**src/rtl/dmem_responder_pkg.sv**
```systemverilog
`default_nettype none
// ============================================================================
//  Module      : dmem_responder_pkg
//  Description : Shared definitions for the dCPU memory responder: bus
//                widths, default MMIO address and FSM state encoding.
//  Revision    : 1.0 - initial release
// ============================================================================
package dmem_responder_pkg;

  localparam int DMEM_AW = 8;
  localparam int DMEM_DW = 8;

  localparam logic [DMEM_AW-1:0] DMEM_MMIO_DEFAULT = 8'hFE;

  typedef enum logic [1:0] {
    DMEM_LOAD = 2'b00,
    DMEM_HOLD = 2'b01,
    DMEM_RUN  = 2'b10
  } dmem_state_t;

endpackage : dmem_responder_pkg
`default_nettype wire

```
**src/rtl/dmem_ram.sv**
```systemverilog
`default_nettype none
// ============================================================================
//  Module      : dmem_ram
//  Description : 256x8 storage, one synchronous write port and one
//                asynchronous read port. Contents are never reset.
//  Revision    : 1.0 - initial release
// ============================================================================
module dmem_ram
  import dmem_responder_pkg::*;
(
  input  logic               clk,
  input  logic               we,
  input  logic [DMEM_AW-1:0] waddr,
  input  logic [DMEM_DW-1:0] wdata,
  input  logic [DMEM_AW-1:0] raddr,
  output logic [DMEM_DW-1:0] rdata
);

  logic [DMEM_DW-1:0] r_mem [0:(1<<DMEM_AW)-1];

  // Synchronous write; a same-cycle read still sees the old byte
  always_ff @(posedge clk) begin
    if (we) begin
      r_mem[waddr] <= wdata;
    end
  end

  assign rdata = r_mem[raddr];

endmodule : dmem_ram
`default_nettype wire

```
**src/rtl/dmem_responder.sv**
```systemverilog
`default_nettype none
// ============================================================================
//  Module      : dmem_responder
//  Description : dCPU bus memory responder. Boots a program image from a
//                byte stream while holding the CPU in reset, then serves
//                CPU reads/writes with one memory-mapped output port.
//  Revision    : 1.0 - initial release
// ============================================================================
module dmem_responder
  import dmem_responder_pkg::*;
#(
  parameter logic [DMEM_AW-1:0] MMIO_OUT_ADDR = DMEM_MMIO_DEFAULT,
  parameter int                 HOLD_CYCLES   = 2
) (
  input  logic               clk,
  input  logic               rst,
  input  logic               R,
  input  logic               W,
  input  logic [DMEM_AW-1:0] addr,
  input  logic [DMEM_DW-1:0] data_in,
  output logic [DMEM_DW-1:0] mem_out,
  input  logic               ld_valid,
  input  logic [DMEM_DW-1:0] ld_data,
  input  logic               ld_last,
  input  logic               skip_load,
  output logic               ld_ready,
  output logic               cpu_rst,
  output logic               out_valid,
  output logic [DMEM_DW-1:0] out_data,
  output logic               bus_err
);

  // Hold counter runs 0..HOLD_CYCLES-1; the terminal value triggers RUN
  localparam logic [3:0] c_HOLD_LAST = 4'(HOLD_CYCLES - 1);
  localparam logic [DMEM_AW-1:0] c_PTR_LAST = '1;

  dmem_state_t        r_state;
  dmem_state_t        w_state_nxt;
  logic [DMEM_AW-1:0] r_ptr;
  logic [DMEM_AW-1:0] w_ptr_nxt;
  logic [3:0]         r_hold_cnt;
  logic [3:0]         w_hold_nxt;
  logic               r_out_valid;
  logic [DMEM_DW-1:0] r_out_data;
  logic               r_bus_err;

  logic               w_we;
  logic [DMEM_AW-1:0] w_waddr;
  logic [DMEM_DW-1:0] w_wdata;
  logic               w_mmio_wr;
  logic               w_conflict;
  logic [DMEM_DW-1:0] w_rdata;

  dmem_ram u_ram (
    .clk   (clk),
    .we    (w_we),
    .waddr (w_waddr),
    .wdata (w_wdata),
    .raddr (addr),
    .rdata (w_rdata)
  );

  // Next-state logic and RAM write-port mux (loader in LOAD, CPU in RUN)
  always_comb begin
    w_state_nxt = r_state;
    w_ptr_nxt   = r_ptr;
    w_hold_nxt  = r_hold_cnt;
    w_we        = 1'b0;
    w_waddr     = addr;
    w_wdata     = data_in;
    w_mmio_wr   = 1'b0;
    w_conflict  = 1'b0;
    case (r_state)
      DMEM_LOAD: begin
        // A valid byte wins over skip_load in the same cycle
        if (ld_valid) begin
          w_we      = 1'b1;
          w_waddr   = r_ptr;
          w_wdata   = ld_data;
          w_ptr_nxt = r_ptr + 1'b1;
          if (ld_last || (r_ptr == c_PTR_LAST)) begin
            w_state_nxt = DMEM_HOLD;
          end
        end else if (skip_load) begin
          w_state_nxt = DMEM_HOLD;
        end
      end
      DMEM_HOLD: begin
        if (r_hold_cnt == c_HOLD_LAST) begin
          w_hold_nxt  = 4'd0;
          w_state_nxt = DMEM_RUN;
        end else begin
          w_hold_nxt = r_hold_cnt + 4'd1;
        end
      end
      DMEM_RUN: begin
        // Simultaneous R and W is a bus fault: the read proceeds, the write does not
        w_conflict = ~R & ~W;
        w_we       = ~W & R;
        w_mmio_wr  = w_we && (addr == MMIO_OUT_ADDR);
      end
      default: begin
        w_state_nxt = DMEM_LOAD;
      end
    endcase
  end

  // State, loader pointer, hold counter, MMIO port and sticky error flag
  always_ff @(posedge clk or negedge rst) begin
    if (!rst) begin
      r_state     <= DMEM_LOAD;
      r_ptr       <= '0;
      r_hold_cnt  <= 4'd0;
      r_out_valid <= 1'b0;
      r_out_data  <= '0;
      r_bus_err   <= 1'b0;
    end else begin
      r_state     <= w_state_nxt;
      r_ptr       <= w_ptr_nxt;
      r_hold_cnt  <= w_hold_nxt;
      r_out_valid <= w_mmio_wr;
      if (w_mmio_wr) begin
        r_out_data <= data_in;
      end
      if (w_conflict) begin
        r_bus_err <= 1'b1;
      end
    end
  end

  assign ld_ready  = (r_state == DMEM_LOAD);
  assign cpu_rst   = (r_state != DMEM_RUN);
  assign mem_out   = ((r_state == DMEM_RUN) && !R) ? w_rdata : '0;
  assign out_valid = r_out_valid;
  assign out_data  = r_out_data;
  assign bus_err   = r_bus_err;

endmodule : dmem_responder
`default_nettype wire

```
**config.mk**
```make
export PLATFORM = asap7
export DESIGN_NAME = dmem_responder
export DESIGN_NICKNAME = d
export VERILOG_FILES = /design/src/rtl/dmem_responder_pkg.sv /design/src/rtl/dmem_ram.sv /design/src/rtl/dmem_responder.sv
export SDC_FILE = /design/constraint.sdc
export NUM_CORES = 2
export LEC_CHECK = 0
export ABC_AREA = 1
export BUFFER_PORTS_ARGS = -buffer_cell BUFx2_ASAP7_75t_R
export CAP_MARGIN = 20
export CELL_PAD_IN_SITES_DETAIL_PLACEMENT = 1
export CELL_PAD_IN_SITES_GLOBAL_PLACEMENT = 1
export CORE_ASPECT_RATIO = 0.7
export CORE_MARGIN = 1.2
export CORE_UTILIZATION = 50
export CORNER = TC
export DETAILED_ROUTE_END_ITERATION = 10
export GPL_TIMING_DRIVEN = 0
export PLACE_DENSITY = 0.76
export SLEW_MARGIN = 20
export SYNTH_ARGS = -nofsm -noshare
export SYNTH_HDL_FRONTEND = slang
export SYNTH_HIERARCHICAL = 1
export SYNTH_MINIMUM_KEEP_SIZE = 0
export SYNTH_SLANG_ARGS = --single-unit
```
**constraint.sdc**
```tcl
# times in ps, capacitances in fF
create_clock -name clk -period 640 [get_ports clk]
set_input_delay 64 -clock clk [delete_from_list [all_inputs] [get_ports clk]]
set_output_delay 64 -clock clk [all_outputs]
set_load 10 [all_outputs]
```
==> out/qor.tcl <==
set qor(cp-start-kind) {input pin}
set qor(cts.root.buffer_cell) {BUFx16f_ASAP7_75t_R}
set qor(synth_seq_area_share_pct) 39.6
set qor(yosys_warnings) 33
set qor(drtPass1Iterations) 6
set qor(synthesis.instances) 12100
set qor(cts_tree) {built}
set qor(worst_ep_arrival_time_ps) 615
set qor(status) {finished with violations}
set qor(synthesis.area_um2) 1530
set qor(cp.required_ps) 576
set qor(globalplace.congestion) 0.765
set qor(cts.sink_count) 2072
set qor(ys_ff_latch) 2072
set qor(dp_hpwl_mm) 58.6
set qor(crit_type) {input pin to output port}
set qor(io_buffer_count) 50
set qor(insertion_delay_of_the_later_clocked_pin_in_the_worst_skew_pair_ps) 117
set qor(post_synthesis_share_of_cell_area_spent_on_and_or_nand_and_nor_gates_pct) 21.1
set qor(core_area_um2) 3030
set qor(fin_ws_ps) -38.8
set qor(pre_cts_slack_ps) -9.54
set qor(power.density_cell_area_nw_per_um2) 8190
set qor(skew_ps) 13.8
set qor(final_hold_slack_ps) 28.9
set qor(cts_max_level) 3
set qor(clock_tree.buffer_depth) 3
set qor(routedWlPerCell_um) 6.64
set qor(fmax_mhz) 1470
set qor(first_global_vias) 105000
set qor(placement_rows) 170
set qor(irDropWorstVdd_mv) 4.08
set qor(max_cap_violations) 0
set qor(synthesized_area_fraction_occupied_by_ao_oa_aoi_and_oai_cells_pct) 30.3
set qor(ant_nets) 0
set qor(slew_headroom_pct) 23.9
set qor(global_route.usage.total_pct) 29.5
set qor(worstHoldPathType) {input pin to flip-flop}
set qor(die_height_um) 48.7
set qor(totalNegativeSetupSlack_ps) -434
set qor(static-leakage-power_uw) 1.53
set qor(post_route_cells_drive_above_1_share_pct) 23.4
set qor(cp-end-kind) {output port}
set qor(worst_margin_pin_slew_ps) 244
set qor(timing_max_transition_violations_final) 0
set qor(post-route-drc-count) 0
set qor(layout.cells.non_filler) 13000
set qor(die_x_um) 68.5
set qor(first_drt_iteration_drcs) 3412
set qor(postSynthAreaPerCell_um2) 0.126
set qor(yosys.area_share.xor_xnor_pct) 0.0628
set qor(maximum_number_of_pins_on_one_net_before_global_route_repair) 26
set qor(failing_checks) {setup timing}
set qor(placedCellCount) 12700
set qor(detail_route.vias_per_cell) 10.8
set qor(period_minus_slack_ps) 679
set qor(final-setup-viol-count) 44
set qor(num_vias) 141000
set qor(starting_utilization_of_the_core_area_pct) 50.5
set qor(synth-adder-area-share_pct) 0
set qor(cts_buffers) 106
set qor(grt_remaining_overflow) 0
set qor(antenna_cells_inserted) 0
set qor(area_growth_syn_to_layout_pct) 5.93
set qor(route.final.wire_length_mm) 86.3
set qor(finish.net_count) 12400
set qor(floorplan.die_area_um2) 3340
set qor(layout_worst_path_cycle_share_pct) 106
set qor(layout.filler_cells) 20500
set qor(grt_setup_unrepaired) {true}
set qor(first_pass_grt_wire_length_mm) 104
set qor(synth_cell_types) 37
set qor(synth_comb_area_leader) {compound AO/OA/AOI/OAI gates}
set qor(worst-path-max-fanout) 10
set qor(io-pin-count) 51
set qor(cts.reportedPaths.clkPinSlew_ps) 17
set qor(report.final.hold_viol_count) 0
==> cells in the final DEF, fill, tap and decap left out, types with 4 or more instances in the layout <==
cell                     count
OAI21x1_ASAP7_75t_R        954
BUFx2_ASAP7_75t_R          500
INVx1_ASAP7_75t_R          970
BUFx10_ASAP7_75t_R          23
AOI21x1_ASAP7_75t_R        392
NAND2x1_ASAP7_75t_R       1545
BUFx24_ASAP7_75t_R         124
INVx2_ASAP7_75t_R            5
AND3x1_ASAP7_75t_R          44
TIEHIx1_ASAP7_75t_R         24
NOR2x1_ASAP7_75t_R        1875
OA21x2_ASAP7_75t_R        1437
INVx3_ASAP7_75t_R           13
DFFASRHQNx1_ASAP7_75t_R     24
BUFx4f_ASAP7_75t_R         115
BUFx3_ASAP7_75t_R          354
BUFx4_ASAP7_75t_R           14
OR2x2_ASAP7_75t_R           32
OAI22x1_ASAP7_75t_R          6
BUFx6f_ASAP7_75t_R         101
XOR2x2_ASAP7_75t_R           6
BUFx12f_ASAP7_75t_R         24
AND2x2_ASAP7_75t_R          28
INVx5_ASAP7_75t_R           10
BUFx5_ASAP7_75t_R           30
DFFHQNx1_ASAP7_75t_R      2048
NAND2x2_ASAP7_75t_R         69
AND3x2_ASAP7_75t_R           4
NOR2x2_ASAP7_75t_R          14
AOI211x1_ASAP7_75t_R       141
NOR3x1_ASAP7_75t_R          12
AO21x1_ASAP7_75t_R        1526
==> area by class of cell <==
class,instances,area [um^2],share of cell area [%]
Clock inverter,23,2.38,0.147
Clock buffer,176,61.9,3.82
Inverter,979,43.1,2.66
Timing Repair Buffer,119,9.71,0.599
Multi-Input combinational cell,8096,788,48.6
Tie cell,24,1.05,0.0647
Sequential cell,2072,606,37.4
Tap cell,512,14.9,0.920
Buffer,992,94.7,5.84
==> power by group <==
| part | internal (uW) | leakage, uW | switching (uW) |
|---|---|---|---|
| Clock | 2170 | 0.102 | 1490 |
| Combinational | 1420 | 0.984 | 2490 |
| Sequential | 5240 | 0.447 | 465 |
==> cell families after synthesis <==
group                  Yosys count
AO/OA/AOI/OAI                 4460
other                            1
flip-flops                    2072
XOR/XNOR                         6
buffers and inverters         1973
AND/OR/NAND/NOR               3630
==> flip-flops by register name (all words and copies together), names as in the netlist <==
signal	flops
r_ptr	8
out_data	8
r_state	2
u_ram/r_mem	2048
r_hold_cnt	4
bus_err	1
out_valid	1
==> repair_timing <==
action / 4_1_cts / 5_1_grt
resized for setup: 4 / 45
hold buffers: 43 / 0
endpoints found under the hold margin: 41 / 0
endpoints found under the setup margin: 3 / 7
setup buffers: 0 / 25
pin swaps: 1 / 28
gates cloned: 0 / 1
==> synth_stat cells (all sizes together) <==
| cell | n | area [um^2] |
|---|---|---|
| AOI22 | 1 | 0.146 |
| TIEHI | 1 | 0.0437 |
| DFFASRHQN | 24 | 9.10 |
| NAND3 | 2 | 0.452 |
| NOR3 | 12 | 1.92 |
| NAND2 | 1614 | 145 |
| AO21 | 1527 | 134 |
| OR3 | 2 | 0.175 |
| AOI21 | 392 | 45.7 |
| NOR2 | 1889 | 166 |
| BUF | 994 | 94.4 |
| DFFHQN | 2048 | 597 |
| AND3 | 48 | 4.20 |
| AND2 | 30 | 2.74 |
| OAI22 | 6 | 0.875 |
| OR2 | 32 | 2.80 |
| OA22 | 2 | 0.292 |
| AND4 | 1 | 0.102 |
| OAI21 | 954 | 111 |
| XOR2 | 6 | 0.962 |
| OA21 | 1437 | 147 |
| AOI211 | 141 | 24.7 |
| INV | 979 | 43.1 |
==> metal layers <==
metal  GRT usage (%)  routed length [um]  vias to the layer above
M6             0.792                1240                       46
M3              48.2               32700                    19300
M5              12.8                6590                      940
M7             0.160                  85                        -
M1                 -                   -                    39700
M2              55.7               22600                    76100
M4              30.8               23100                     4444
==> metrics by stage <==
step | power (uW) | instance area (um^2) | utilization (%)
finish | 13300 | 1620 | 53.5
floorplan | 8530 | 1530 | -
global placement | 9450 | 1550 | 51.1
global route | 13300 | 1620 | 53.5
detailed placement | 9500 | 1550 | 51.1
CTS | 13000 | 1620 | 53.3
==> critical path, stage by stage <==
cell and delay [ps]:
BUFx2_ASAP7_75t_R 20, BUFx6f_ASAP7_75t_R 23, BUFx16f_ASAP7_75t_R 33, BUFx6f_ASAP7_75t_R 30, BUFx12f_ASAP7_75t_R 20, BUFx3_ASAP7_75t_R 40
OA21x2_ASAP7_75t_R 52, NOR2x1_ASAP7_75t_R 15, NOR2x1_ASAP7_75t_R 18, OAI21x1_ASAP7_75t_R 22, NOR2x1_ASAP7_75t_R 19, OAI21x1_ASAP7_75t_R 36
NOR2x1_ASAP7_75t_R 36, NOR2x1_ASAP7_75t_R 29, AND3x2_ASAP7_75t_R 41, BUFx4f_ASAP7_75t_R 31
==> final timing paths <==
path | slack [ps] | from | cells past startpoint | to
setup / recovery | -39 | addr[0] | 16 | mem_out[5]
setup reg to reg | -20 | r_state[1] | 15 | u_ram/r_mem[235][6]
min in group asynchronous | 32 | rst | 5 | out_data[1]
hold / removal | 29 | ld_valid | 6 | r_ptr[3]
max in group asynchronous | 572 | rst | 5 | r_ptr[3]
hold reg to reg | 59 | r_hold_cnt[1] | 1 | r_hold_cnt[1]
(Power assumes the default switching activity.)
